==> src/rtl/sne_evt_stream_pkg.sv <==
// Shared types and constants for the event-stream kernel sweep.
// Geometry constants here match the sequencer's default parameters.
package sne_evt_stream_pkg;

  localparam int unsigned KERN_SIZE = 3;
  localparam int unsigned GRID_EDGE = 8;
  localparam int unsigned COORD_W   = $clog2(GRID_EDGE);
  localparam int unsigned TGT_W     = COORD_W + 2;
  localparam int unsigned KIDX_W    = $clog2(KERN_SIZE);
  localparam int unsigned WIDX_W    = 4;
  localparam int unsigned SEQ_W     = 8;
  localparam int unsigned SWEEP_LEN = KERN_SIZE * KERN_SIZE;

  typedef enum logic [1:0] {
    IDLE  = 2'd0,
    SWEEP = 2'd1,
    DONE  = 2'd2
  } seq_state_e;

  typedef struct packed {
    logic [SEQ_W-1:0]  seq_addr;
    logic [WIDX_W-1:0] weight_idx;
  } kernel_beat_t;

endpackage

==> src/rtl/evt_kernel_addr_gen.sv <==
// Maps one kernel position of an event to its target address,
// weight index and in-grid flag.
module evt_kernel_addr_gen
  import sne_evt_stream_pkg::*;
#(
  parameter int GRID_SIZE   = GRID_EDGE,
  parameter int KERNEL_SIZE = KERN_SIZE
) (
  input  logic [COORD_W-1:0] xi,
  input  logic [COORD_W-1:0] yi,
  input  logic [COORD_W-1:0] x_offset,
  input  logic [COORD_W-1:0] y_offset,
  input  logic [KIDX_W-1:0]  kx,
  input  logic [KIDX_W-1:0]  ky,
  output logic               valid,
  output kernel_beat_t       beat
);

  localparam logic signed [TGT_W-1:0] LO = TGT_W'(1);
  localparam logic signed [TGT_W-1:0] HI = TGT_W'(GRID_SIZE - 2);
  localparam logic [WIDX_W-1:0] KS = WIDX_W'(KERNEL_SIZE);
  localparam int PAD = SEQ_W / 2 - COORD_W;

  logic signed [TGT_W-1:0] tx;
  logic signed [TGT_W-1:0] ty;

  // Two guard bits keep the sum exact; border neurons are excluded.
  always_comb begin
    tx = TGT_W'(xi) + TGT_W'(x_offset) + LO - TGT_W'(kx);
    ty = TGT_W'(yi) + TGT_W'(y_offset) + LO - TGT_W'(ky);
    valid = (tx >= LO) && (tx <= HI)
         && (ty >= LO) && (ty <= HI);
    beat.seq_addr = {{PAD{1'b0}}, ty[COORD_W-1:0],
                     {PAD{1'b0}}, tx[COORD_W-1:0]};
    beat.weight_idx = WIDX_W'(ky) * KS + WIDX_W'(kx);
  end

endmodule

==> src/rtl/evt_kernel_sweep_sequencer.sv <==
// Per-event kernel window sweep: one registered beat per in-grid
// target, ky outer / kx inner, with output backpressure.
module evt_kernel_sweep_sequencer
  import sne_evt_stream_pkg::*;
#(
  parameter int SEQ_ADDR_WIDTH  = SEQ_W,
  parameter int NEURON_ID_WIDTH = 8,
  parameter int KERNEL_SIZE     = KERN_SIZE,
  parameter int GRID_SIZE       = GRID_EDGE,
  parameter int GROUP_ID        = 0
) (
  input  logic                       clk_i,
  input  logic                       rst_i,
  input  logic                       enable_i,
  input  logic                       flush_i,
  input  logic [COORD_W-1:0]         x_offset_i,
  input  logic [COORD_W-1:0]         y_offset_i,
  input  logic                       evt_valid_i,
  output logic                       evt_ready_o,
  input  logic [NEURON_ID_WIDTH-1:0] evt_addr_i,
  output logic                       out_valid_o,
  input  logic                       out_ready_i,
  output logic [SEQ_ADDR_WIDTH-1:0]  seq_addr_o,
  output logic [WIDX_W-1:0]          weight_idx_o,
  output logic                       kernel_clk_en_o,
  output logic                       busy_o,
  output logic                       done_o
);

  localparam int HALF = NEURON_ID_WIDTH / 2;
  localparam logic [KIDX_W-1:0] K_MAX = KIDX_W'(KERNEL_SIZE - 1);

  seq_state_e state, state_nx;
  logic [COORD_W-1:0] xi, yi, xo, yo;
  logic [KIDX_W-1:0] kx, ky;
  logic last_q;
  logic adv, accept, last_pos;
  logic pos_valid;
  kernel_beat_t pos_beat;
  logic unused_bits;

  assign unused_bits = ^{evt_addr_i[HALF-1:COORD_W],
                         evt_addr_i[NEURON_ID_WIDTH-1:HALF+COORD_W],
                         8'(GROUP_ID)};

  assign evt_ready_o = (state == IDLE) && enable_i
                    && !flush_i && !rst_i;
  assign accept   = evt_valid_i && evt_ready_o;
  assign adv      = !out_valid_o || out_ready_i;
  assign last_pos = (kx == K_MAX) && (ky == K_MAX);

  assign kernel_clk_en_o = (state == SWEEP);
  assign busy_o          = (state != IDLE);
  assign done_o          = (state == DONE);

  evt_kernel_addr_gen #(
    .GRID_SIZE   (GRID_SIZE),
    .KERNEL_SIZE (KERNEL_SIZE)
  ) u_addr_gen (
    .xi       (xi),
    .yi       (yi),
    .x_offset (xo),
    .y_offset (yo),
    .kx       (kx),
    .ky       (ky),
    .valid    (pos_valid),
    .beat     (pos_beat)
  );

  always_ff @(posedge clk_i or posedge rst_i) begin
    if (rst_i) state <= IDLE;
    else       state <= state_nx;
  end

  always_comb begin
    state_nx = state;
    unique case (state)
      IDLE:    if (accept) state_nx = SWEEP;
      SWEEP:   if (adv && last_q) state_nx = DONE;
      DONE:    state_nx = IDLE;
      default: state_nx = IDLE;
    endcase
    if (flush_i) state_nx = IDLE;
  end

  // last_q marks that every position has been issued; the sweep
  // leaves only once the final beat slot drains.
  always_ff @(posedge clk_i or posedge rst_i) begin
    if (rst_i) begin
      xi           <= '0;
      yi           <= '0;
      xo           <= '0;
      yo           <= '0;
      kx           <= '0;
      ky           <= '0;
      last_q       <= 1'b0;
      out_valid_o  <= 1'b0;
      seq_addr_o   <= '0;
      weight_idx_o <= '0;
    end else if (flush_i) begin
      out_valid_o <= 1'b0;
      last_q      <= 1'b0;
    end else if (accept) begin
      xi     <= evt_addr_i[COORD_W-1:0];
      yi     <= evt_addr_i[HALF+COORD_W-1:HALF];
      xo     <= x_offset_i;
      yo     <= y_offset_i;
      kx     <= '0;
      ky     <= '0;
      last_q <= 1'b0;
    end else if (state == SWEEP && adv) begin
      if (last_q) begin
        out_valid_o <= 1'b0;
      end else begin
        out_valid_o <= pos_valid;
        if (pos_valid) begin
          seq_addr_o   <= SEQ_ADDR_WIDTH'(pos_beat.seq_addr);
          weight_idx_o <= pos_beat.weight_idx;
        end
        if (last_pos) begin
          last_q <= 1'b1;
        end else if (kx == K_MAX) begin
          kx <= '0;
          ky <= ky + 1'b1;
        end else begin
          kx <= kx + 1'b1;
        end
      end
    end
  end

endmodule

==> config.mk <==
export PLATFORM = ihp-sg13g2
export DESIGN_NAME = evt_kernel_sweep_sequencer
export DESIGN_NICKNAME = d
export VERILOG_FILES = /design/src/rtl/sne_evt_stream_pkg.sv /design/src/rtl/evt_kernel_addr_gen.sv /design/src/rtl/evt_kernel_sweep_sequencer.sv
export SDC_FILE = /design/constraint.sdc
export NUM_CORES = 1
export LEC_CHECK = 0
export ABC_AREA = 1
export BUFFER_PORTS_ARGS = -buffer_cell sg13g2_buf_4
export CAP_MARGIN = 20
export CELL_PAD_IN_SITES_DETAIL_PLACEMENT = 1
export CELL_PAD_IN_SITES_GLOBAL_PLACEMENT = 1
export CORE_MARGIN = 22
export CORE_UTILIZATION = 35
export DETAILED_ROUTE_END_ITERATION = 6
export GPL_TIMING_DRIVEN = 0
export PLACE_DENSITY = 0.79
export SYNTH_ARGS = -nofsm -noshare
export SYNTH_HDL_FRONTEND = slang
export SYNTH_SLANG_ARGS = --single-unit
==> constraint.sdc <==
create_clock -name clk_i -period 4.3 [get_ports clk_i]
set_input_delay 0.43 -clock clk_i [delete_from_list [all_inputs] [get_ports clk_i]]
set_output_delay 0.43 -clock clk_i [all_outputs]
set_load 0.05 [all_outputs]
### Yosys cells after proc, flatten, opt, wreduce, memory -nomap -nowiden

Index checks and enable logic that the tools add are counted.

| operators by class | value |
|---|---|
| add/sub/neg operators | 9 |
| multiply operators | 1 |
| magnitude comparators | 4 |
| eq/ne operators | 9 |
| multiplexer cells | 23 |
| bitwise gates (word level) | 3 |
| reductions and logical operators | 26 |

Operators with widths:

| operator | count |
|---|---|
| 2-bit two-way mux | 13 |
| 5-bit by 1-bit adder with 5-bit output (second input constant) | 2 |
| 5-bit by 2-bit greater-or-equal comparator with 1-bit output (second input constant) | 2 |
| 5-bit by 4-bit <= comparator with 1-bit output (second input constant) | 2 |
| 1-bit logical AND | 10 |
| 5-bit AND reduction | 2 |
| 5-bit by 2-bit subtractor with 5-bit output | 2 |
| 1-bit two-way mux | 9 |
| 3-bit by 3-bit adder with 4-bit output | 2 |
| 2-bit nonzero test | 4 |
| 2-bit == test (second input constant) | 3 |
| 2-bit AND reduction | 3 |
| 2-bit by 1-bit adder with 2-bit output (second input constant) | 2 |
| 4-bit by 2-bit adder with 4-bit output | 1 |
| 2-bit by 2-bit multiplier with 4-bit output (second input constant) | 1 |
| 2-bit inequality test (second input constant) | 2 |
| 2-bit case mux with 2 select lines | 1 |
| 4-bit AND reduction | 1 |
| 1-bit logical NOT | 3 |
| 3-bit by 2-bit inequality test with 1-bit output (second input constant) | 1 |
| 3-bit inequality test (second input constant) | 1 |
| 1-bit NOT | 3 |
| 3-bit nonzero test | 1 |
| 2-bit by 1-bit == test with 1-bit output (second input constant) | 1 |
| 3 further kinds | 3 |

| storage, ports and cells | value |
|---|---|
| bits in registers | 30 |
| bits of input ports | 20 |
| output and inout port bits | 17 |
| logic and storage cells | 86 |

### Longest topological paths before layout

Gate-level depths: netlist of the first run.

| logic depth | value |
|---|---|
| depth in word-level cells | 11 |
| mapped depth | 17 |
| depth with buffers taken out | 16 |

### Modules after synthesis

A second synthesis of the first run with hierarchy kept.

| second synthesis, totals | value |
|---|---|
| cells, all modules | 224 |
| area, all modules | 3558.0 µm² |

Modules (own cells, without submodules):

| module | times used | cells an instance | area an instance (µm²) | sequential area each (µm²) |
|---|---|---|---|---|
| evt_kernel_sweep_sequencer | 1 | 114 | 2543.8 | 1567.6 |
| evt_kernel_addr_gen | 1 | 110 | 1014.2 | 0.0 |

### Worst setup path after synthesis of the first run

No wires, ideal clock.

| path | value |
|---|---|
| path type | input -> register |
| start point | in rst_i |
| end point | reg ky[0] |
| library setup time | 0.130 ns |
| arrival | 1.741 ns |
| required time | 4.170 ns |
| path slack | 2.429 ns |
| cell stages on the path | 8 |
| buffers on the path | 0 |
| path through | inv_1 -> and3_2 -> nand2_1 -> o21ai_1 -> nand2_1 -> inv_1 -> nand3_1 -> o21ai_1 |

| between the ends | value |
|---|---|
| word-level cells in the longest chain between the ends | 5 |
| elaborated cells between the ends (all ways) | 9 |
| classes of those cells | eq/ne (2); mux (1); reduce/logical (6) |

Ends and longest elaborated chain:

| item | line | source |
|---|---|---|
| start, declared | evt_kernel_sweep_sequencer.sv:13 | `input logic rst_i,` |
| 1-bit logical NOT (no source line) (*) | - |  |
| 1-bit logical AND (*) | evt_kernel_sweep_sequencer.sv:47 | `&& !flush_i && !rst_i;` |
| net evt_ready_o | evt_kernel_sweep_sequencer.sv:19 | `output logic evt_ready_o,` |
| 1-bit logical AND (*) | evt_kernel_sweep_sequencer.sv:48 | `assign accept = evt_valid_i && evt_ready_o;` |
| 2-bit inequality test (no source line), or another cell as far along | - |  |
| 5-bit AND reduction (no source line) | - |  |
| end signal, assigned | evt_kernel_sweep_sequencer.sv:124 | `ky <= ky + 1'b1;` |
| end, declared | evt_kernel_sweep_sequencer.sv:35 | `logic [KIDX_W-1:0] kx, ky;` |

The timed path passes the listed nets; every way through them passes the cells marked *.
A chain may end at the register's enable or synchronous reset.

### Worst setup path after layout of the first run

| path | value |
|---|---|
| start point | in rst_i |
| end point | out evt_ready_o |

| between the ends | value |
|---|---|
| word-level cells in the longest chain between the ends | 2 |

Ends and longest elaborated chain:

| item | line |
|---|---|
| 1-bit logical NOT (no source line) | - |
| 1-bit logical AND | evt_kernel_sweep_sequencer.sv:47 |
| end, declared | evt_kernel_sweep_sequencer.sv:19 |

No other way between the ends.

==> results of run 1 <==
## sequential cells by signal, summed over array words and instances (netlist names)
register and cells:
out_valid_o 1, state 2, xi 3, ky 2, last_q 1, seq_addr_o 6, yi 3, weight_idx_o 4
kx 2, yo 3, xo 3
## cell families (layout without fill, tap and decap cells)
logic type	count (synthesis)	in the layout
simple gates	109	109
compound gates	21	21
other cells	1	2
mux	10	10
xor+xnor	20	20
buf+inv	39	94
flops	30	30
## final cells by class
| class | instances | area share, % |
|---|---|---|
| multi-input combinational | 160 | 40.2 |
| timing repair buffer | 44 | 13.6 |
| clock buffer | 9 | 3.22 |
| inverter | 30 | 4.03 |
| sequential | 30 | 36.2 |
| buffer | 9 | 2.10 |
| clock inverter | 2 | 0.268 |
| tie | 2 | 0.358 |
## metrics by stage
step / setup WS (ns) / power (mW) / util (%)
after floorplan: 2.43 / 0.944 / -
after global placement: 2.16 / 1.06 / 41.6
after detailed placement: 2.17 / 1.10 / 42.5
after CTS: 2.38 / 1.25 / 44.1
after global routing: 2.27 / 1.32 / 44.1
final: 2.41 / 1.24 / 44.1
## synth_stat cells (all sizes together)
master  count
a21o        1
a21oi       8
and3        2
buf         9
dfrbpq     30
inv        30
mux2       10
nand2      57
nand2b      1
nand3       6
nand4      15
nor2       23
nor2b       5
o21ai      12
tielo       1
xnor2      16
xor2        4
## worst max-delay path, cell delays in order
cell and delay (ns):
buf_4 0.06, inv_1 0.03, buf_1 0.12, buf_1 0.22
buf_1 0.26, and3_2 0.21, buf_4 0.13
## worst max-delay path by stage
stage | slack, ns | depth (start not counted) | endpoint | startpoint
after floorplan | 2.43 | 8 | ky[0]$_DFFE_PP0P_ | rst_i
after global placement | 2.16 | 9 | ky[1]$_DFFE_PP0P_ | rst_i
after detailed placement | 2.17 | 11 | ky[1]$_DFFE_PP0P_ | rst_i
after CTS | 2.38 | 11 | ky[1]$_DFFE_PP0P_ | rst_i
after global routing | 2.27 | 12 | ky[1]$_DFFE_PP0P_ | rst_i
final | 2.41 | 7 | evt_ready_o | rst_i
## per-layer routing
| metal | up-vias | GRT usage (%) | part of all wire, % |
|---|---|---|---|
| Metal2 | 690 | 11.1 | 55 |
| Metal3 | 4 | 7.32 | 45 |
| Metal1 | 866 | - | - |
| Metal5 | - | 0 | 0 |
| Metal4 | 0 | 0 | 0.080 |
## power groups by stage
stage / Sequential (mW) / Clock, mW / Combinational, mW
floorplan: 0.578 / 0 / 0.367
CTS: 0.531 / 0.151 / 0.569
global placement: 0.531 / 0 / 0.532
global route: 0.538 / 0.162 / 0.621
detailed placement: 0.534 / 0 / 0.567
finish: 0.530 / 0.147 / 0.561
==> flow_summary.json, run 1 <==
{
  "drv_slew": 0,
  "finClkSkew_ns": 0.00420,
  "finalInstanceArea_um2": 4060,
  "swShare_pct": 36.6,
  "cp_max_fo": 8,
  "cap_violations": 0,
  "period_share_pct": 43.9,
  "die_w_um": 142,
  "clk_pin_slew_worst_paths_ns": 0.03,
  "r2r_cells": 14,
  "synth_top_area_share_pct": 43.8,
  "stdcell_count": 286,
  "hold_depth": 2,
  "synthSimpleGateAreaFrac_pct": 28.8,
  "clock.fmax_mhz": 530,
  "postRouteAntennaNets": 0,
  "num_rows": 25,
  "wl_per_cell_um": 22.0,
  "p_sw_mw": 0.453,
  "nWellTaps": 0,
  "metal2_length_mm": 3.43,
  "die_h_um": 142,
  "timing.slew.headroom_pct": 90.7,
  "yosysTopAreaCell": "dfrbpq_1",
  "initialDrtViolationCount": 52,
  "hold_violations": 0,
  "drt-total-wl_mm": 6.29,
  "grt_max_degree": 9,
  "io_buffer_count": 32,
  "startpoint_type": "primary input",
  "postCtsSetupRepairBufs": 0,
  "synth_compound_area_share_pct": 5.78,
  "muxShareOfSynthArea_pct": 5.41,
  "cts_made_buffers": 9,
  "path_class": "in2out",
  "overflow": 0,
  "grt_pass1_vias": 1693,
  "clkSinkCount": 30,
  "min_to": "seq_addr_o[5]$_DFFE_PP0P_",
  "placed_area_um2": 3920,
  "rsz0062_at_grt": "false",
  "tns_ns": 0,
  "fill_cells": 671,
  "leakagePower_nw": 316,
  "rr_endpoint": "seq_addr_o[4]$_DFFE_PP0P_",
  "dpl.hpwl_mm": 5.15,
  "final_cell_mix": "buf_4 (41), nand2_1 (36), inv_1 (32)",
  "worstSetupEndpointType": "output pin",
  "synth_comb_area_leader": "simple AND/OR/NAND/NOR gates",
  "core_area_um2": 9210,
  "drv_fanout": 0,
  "cts_tree": "done",
  "die-area_um2": 20100,
  "clkPwrFrac_pct": 11.8,
  "netlist_instances": 230,
  "diodes": 0,
  "clock_latency_ns": 0.23,
  "synth_seq_cells": 30,
  "yosysSeqAreaShare_pct": 43.8,
  "ios": 37,
  "finalSetupViolCount": 0,
  "synth_area_um2": 3360,
  "hold_ws_ns": 0.288,
  "multiInputGateArea_um2": 1630,
  "synthToLayoutAreaGrowth_pct": 20.9,
  "vias_per_cell": 5.45,
  "rrSetupSlack_ns": 2.47,
  "cp.required_ns": 3.87,
  "synth_area_leaders": "dfrbpq_1 (44%), nand2_1 (7.8%), xnor2_1 (6.9%), nand2_2 (6.8%), mux2_1 (5.4%)",
  "peakVddDrop_mv": 2.29,
  "nNetsFinal": 306,
  "status": "completed",
  "pwr-share-seq_pct": 42.8,
  "pwr-share-comb_pct": 45.3,
  "finalCriticalPeriod_ns": 1.89,
  "start_util_pct": 36.5,
  "clk_path_buf_depth": 2,
  "holdBufCountCts": 0,
  "layout-drive-gt1-share_pct": 24.1,
  "first_pass_iters": 4,
  "root_buffer": "buf_4",
  "drc": 0,
  "p_int_mw": 0.785,
  "grt_pass1_wl_mm": 9.79,
  "cts_resized": 0,
  "worst_slew_pin_slew_ns": 0.233,
  "htree_levels": 3,
  "final_common_cell": "buf_4",
  "hold_class": "reg2reg",
  "metal3RoutedLength_mm": 2.85,
  "critPathArrivalTime_ns": 1.46,
  "num_vias": 1560,
  "r2r-start": "yo[0]$_DFFE_PP0P_",
  "synthDistinctLibCells": 22,
  "place_congestion": 0.496,
  "syn_area_per_cell_um2": 14.6,
  "yosys.area_share.xor_xnor_pct": 8.65,
  "dp.cells": 275,
  "register_area_um2": 1470,
  "antenna_found_initial": 0,
  "wl_metal4_um": 5,
  "grt.total_usage_pct": 4.48,
  "p_per_area_nw_per_um2": 305,
  "yosysWarnings": 1,
  "min_from": "seq_addr_o[5]$_DFFE_PP0P_"
}
Note: power is estimated with default switching activity, not from simulation.
==> run 2, diff against run 1 <==
clock period = 1.96 ns   (was 4.3 ns; I/O delays follow)
==> run 2 against run 1 <==
  * Wire length increased by 0.24%
  * Worst setup slack got worse by 2.2 ns
  * Cell count increased by 0.35%
  * Via count increased by 0.19%
  * Largest power group unchanged
==> flow_summary.json, run 2 (same netlist as run 1, synthesis figures left out) <==
{
  "die-area_um2": 20100,
  "startpoint_type": "register",
  "cp.required_ns": 2.07,
  "drc": 0,
  "die_h_um": 142,
  "synthToLayoutAreaGrowth_pct": 21.1,
  "grt_pass1_wl_mm": 9.79,
  "p_sw_mw": 0.996,
  "hold_class": "in2reg",
  "pwr-share-seq_pct": 42.8,
  "grt_max_degree": 9,
  "metal2_length_mm": 3.44,
  "final_cell_mix": "buf_4 (41), nand2_1 (36), inv_1 (32)",
  "cap_violations": 0,
  "finalCriticalPeriod_ns": 1.74,
  "wl_per_cell_um": 22.0,
  "final_common_cell": "buf_4",
  "hold_ws_ns": 0.147,
  "root_buffer": "buf_4",
  "pwr-share-comb_pct": 45.4,
  "drv_fanout": 0,
  "tns_ns": 0,
  "start_util_pct": 36.5,
  "diodes": 0,
  "nNetsFinal": 307,
  "path_class": "reg2reg",
  "clkSinkCount": 30,
  "cts_made_buffers": 9,
  "register_area_um2": 1470,
  "wl_metal4_um": 5,
  "io_buffer_count": 32,
  "max_stage_delay_ns": 0.22,
  "ios": 37,
  "grt.total_usage_pct": 4.48,
  "dpl.hpwl_mm": 5.15,
  "postRouteAntennaNets": 0,
  "num_rows": 25,
  "hold_violations": 0,
  "rrSetupSlack_ns": 0.22,
  "core_area_um2": 9210,
  "initialDrtViolationCount": 56,
  "drt-total-wl_mm": 6.30,
  "cp_max_fo": 8,
  "status": "completed",
  "antenna_found_initial": 0,
  "period_share_pct": 89.0,
  "worst_slew_pin_slew_ns": 0.229,
  "peakVddDrop_mv": 5.31,
  "clkPwrFrac_pct": 11.8,
  "fill_cells": 671,
  "overflow": 0,
  "first_pass_iters": 3,
  "clk_pin_slew_worst_paths_ns": 0.04,
  "layout-drive-gt1-share_pct": 24.4,
  "finalSetupViolCount": 0,
  "swShare_pct": 36.6,
  "final_util_pct": 44.2,
  "num_vias": 1563,
  "p_int_mw": 1.72,
  "timing.slew.headroom_pct": 90.9,
  "largest_registers": "seq_addr_o (6), weight_idx_o (4)",
  "grt_pass1_vias": 1693,
  "path_cells": "nand2_2, o21ai_1, xor2_1, nor2_1, nor2_2, xnor2_1, nand2_1, nand2_1, nor2_2, nand3_1, buf_8, buf_2, nand2_2, nand2_2",
  "rsz0062_at_grt": "false",
  "cp_slowest_cell": "dfrbpq_1",
  "nWellTaps": 0,
  "worstSetupEndpointType": "register",
  "clk_path_buf_depth": 2,
  "largest_register_ffs": 6,
  "die_w_um": 142,
  "multiInputGateArea_um2": 1630,
  "htree_levels": 3,
  "drv_slew": 0,
  "leakagePower_nw": 315,
  "clock.fmax_mhz": 574,
  "largest_register": "seq_addr_o",
  "cts_tree": "done",
  "finClkSkew_ns": 0.00417,
  "critPathArrivalTime_ns": 1.86,
  "crit_path_frequent_cell": "nand2_2",
  "vias_per_cell": 5.45,
  "place_congestion": 0.496,
  "clock_latency_ns": 0.23,
  "metal3RoutedLength_mm": 2.86,
  "p_per_area_nw_per_um2": 669
}
-- run 2: changes by cell type in the layout (fill, tap and decap cells not counted) --
cell   before  now
buf_2       2    3
-- run 2: routing by layer --
metal   track usage (%)  part of all wire, %  vias to the layer above
Metal2             11.1                   55                      691
Metal3             7.32                   45                        4
Metal1                -                    -                      868
Metal4                0                0.079                        0
Metal5                0                    0                        -
-- run 2: path summary, 6_finish.rpt --
path,cells after the start,to,from
max,14,seq_addr_o[4]$_DFFE_PP0P_,yo[0]$_DFFE_PP0P_
min,3,xo[2]$_DFFE_PP0P_,x_offset_i[2]
max reg2reg,14,seq_addr_o[4]$_DFFE_PP0P_,yo[0]$_DFFE_PP0P_
min reg2reg,2,seq_addr_o[5]$_DFFE_PP0P_,seq_addr_o[5]$_DFFE_PP0P_
max in group asynchronous,5,state[0]$_DFFE_PP0P_,rst_i
min in group asynchronous,3,seq_addr_o[2]$_DFFE_PP0P_,rst_i
-- run 2: power by group through the flow --
stage	Sequential [mW]	Combinational (mW)	Clock, mW
global route	1.18	1.37	0.356
CTS	1.16	1.25	0.332
global placement	1.17	1.17	0
floorplan	1.27	0.805	0
detailed placement	1.17	1.24	0
finish	1.16	1.23	0.322
-- run 2: per-stage QoR --
stage                     area, um^2  total power, mW  setup WS (ns)  instances
after global routing            4070             2.90         0.0629        287
after global placement          3830             2.33         0.0574        263
final                           4070             2.72          0.216        287
after CTS                       4060             2.75          0.102        286
after floorplan                 3360             2.07          0.323        231
after detailed placement        3920             2.42         0.0607        275
-- run 2: critical path, delay by kind of cell, from the launching register on --
family                 cells  cell delay, ns
AND/OR/NAND/NOR            9            0.72
buffers and inverters      2            0.27
flip-flops                 1            0.22
AO/OA/AOI/OAI              1            0.20
XOR/XNOR                   2            0.24
-- run 2: final cells by class --
class | count | area share, %
inverters | 30 | 4.02
plain buffers | 9 | 2.10
flip-flops and latches | 30 | 36.1
repair buffers | 45 | 13.8
clock inverters | 2 | 0.268
tie cells | 2 | 0.357
multi-input cells | 160 | 40.1
clock buffers | 9 | 3.21
-- run 2: repair_timing --
item | 4_1_cts | 5_1_grt
hold buffers | 0 | 0
resized for setup | 0 | 1
endpoints found under the setup margin | 0 | 7
setup buffers | 0 | 1
==> run 3, diff against run 2 <==
RECOVER_POWER = 100   (was unset)
==> run 3 against run 2 <==
  * Utilization decreased by 1.4 points
  * Cell area is 3.1% lower
  * Global-route usage is the same
  * Critical path type unchanged
  * Combinational power is 4% lower
  * Critical endpoint unchanged
  * Clock skew is essentially flat
  * Cell count stayed put
  * Hold slack hardly changed
==> flow_summary.json, run 3 (same netlist as run 1, synthesis figures left out) <==
{
  "cap_violations": 0,
  "diodes": 0,
  "startpoint_type": "register",
  "drt-total-wl_mm": 6.30,
  "hold_violations": 0,
  "peakVddDrop_mv": 5.31,
  "clock_latency_ns": 0.23,
  "worstSetupEndpointType": "register",
  "final_cell_mix": "nand2_1 (36), buf_1 (35), inv_1 (32)",
  "first_pass_iters": 3,
  "ios": 37,
  "clk_path_buf_depth": 2,
  "core_area_um2": 9210,
  "wl_per_cell_um": 21.9,
  "hold_class": "in2reg",
  "worst_slew_pin_slew_ns": 0.231,
  "num_rows": 25,
  "num_vias": 1570,
  "critPathArrivalTime_ns": 1.85,
  "metal2_length_mm": 3.43,
  "postRouteAntennaNets": 0,
  "start_util_pct": 36.5,
  "dpl.hpwl_mm": 5.15,
  "final_common_cell": "nand2_1",
  "drv_slew": 0,
  "path_class": "reg2reg",
  "antenna_found_initial": 0,
  "cp.required_ns": 2.07,
  "grt_max_degree": 9,
  "die_w_um": 142,
  "status": "completed",
  "largest_register": "seq_addr_o",
  "finalSetupViolCount": 0,
  "grt.total_usage_pct": 4.48,
  "overflow": 0,
  "cp_max_fo": 8,
  "clock.fmax_mhz": 575,
  "largest_register_ffs": 6,
  "die_h_um": 142,
  "place_congestion": 0.496,
  "io_buffer_count": 32,
  "clkSinkCount": 30,
  "nNetsFinal": 307,
  "layout-drive-gt1-share_pct": 18.5,
  "wl_metal4_um": 5,
  "finClkSkew_ns": 0.00417,
  "root_buffer": "buf_4",
  "hold_ws_ns": 0.148,
  "nWellTaps": 0,
  "clk_pin_slew_worst_paths_ns": 0.04,
  "drc": 0,
  "drv_fanout": 0,
  "grt_pass1_wl_mm": 9.79,
  "grt_pass1_vias": 1693,
  "rsz0062_at_grt": "false",
  "timing.slew.headroom_pct": 90.8,
  "tns_ns": 0,
  "synthToLayoutAreaGrowth_pct": 17.4,
  "p_per_area_nw_per_um2": 675,
  "leakagePower_nw": 319,
  "largest_registers": "seq_addr_o (6), weight_idx_o (4)",
  "cts_made_buffers": 9,
  "vias_per_cell": 5.47,
  "period_share_pct": 88.7,
  "finalCriticalPeriod_ns": 1.74,
  "die-area_um2": 20100,
  "initialDrtViolationCount": 49,
  "metal3RoutedLength_mm": 2.86,
  "htree_levels": 3,
  "cts_tree": "done"
}
run 3: cell types whose count changed in the layout (fill, tap and decap cells not counted):
cell   before  now
buf_2       3    2
buf_1      18   35
buf_4      41   26
buf_8       1    0
run 3: cell type report:
cell class	count	area (um^2)
tie	2	14.5
clock inverter	2	10.9
multi-input combinational	160	1630
timing repair buffer	45	452
sequential	30	1470
clock buffer	9	131
fill	679	5270
inverter	30	163
buffer	9	67.1
run 3: what timing repair did:
| action | CTS | global route |
|---|---|---|
| gates resized for setup | 0 | 1 |
| setup endpoints to repair | 0 | 7 |
| hold buffers | 0 | 0 |
| setup buffers | 0 | 1 |
run 3: worst max-delay path, cell delays in order (launching register included):
cell and delay [ns]:
dfrbpq_1 0.22, nand2_2 0.08, o21ai_1 0.20, xor2_1 0.13
nor2_1 0.15, nor2_2 0.07, xnor2_1 0.11, nand2_1 0.05
nand2_1 0.06, nor2_2 0.07, nand3_1 0.11, buf_1 0.14
buf_2 0.16, nand2_2 0.05, nand2_2 0.04
run 3: per-layer routing:
| metal | global-route usage, % | part of all wire [%] |
|---|---|---|
| Metal2 | 11.1 | 54 |
| Metal3 | 7.32 | 45 |
| Metal4 | 0 | 0.079 |
| Metal5 | 0 | 0 |
run 3: stage by stage:
step	cell area (um^2)	cells	total power, mW	setup WS [ns]	util (%)
after CTS	4060	286	2.75	0.102	44.1
final	3940	287	2.66	0.221	42.8
after global placement	3830	263	2.33	0.0574	41.6
after floorplan	3360	231	2.07	0.323	-
after detailed placement	3920	275	2.42	0.0607	42.5
after global routing	3940	287	2.84	0.0342	42.8
run 3: final timing paths:
path / from / to / slack [ns] / cells past startpoint
hold / removal: x_offset_i[2] / xo[2]$_DFFE_PP0P_ / 0.15 / 3
max in group asynchronous: rst_i / state[0]$_DFFE_PP0P_ / 1.12 / 5
hold reg to reg: seq_addr_o[5]$_DFFE_PP0P_ / seq_addr_o[5]$_DFFE_PP0P_ / 0.28 / 2
setup reg to reg: yo[0]$_DFFE_PP0P_ / seq_addr_o[4]$_DFFE_PP0P_ / 0.22 / 14
setup / recovery: yo[0]$_DFFE_PP0P_ / seq_addr_o[4]$_DFFE_PP0P_ / 0.22 / 14
min in group asynchronous: rst_i / seq_addr_o[2]$_DFFE_PP0P_ / 0.30 / 3
run 3: report_power, final:
part | switching (mW) | total [mW] | internal (mW)
logic | 0.742 | 1.18 | 0.435
clock network | 0.151 | 0.322 | 0.170
registers | 0.0975 | 1.16 | 1.06
total | 0.990 | 2.66 | 1.67
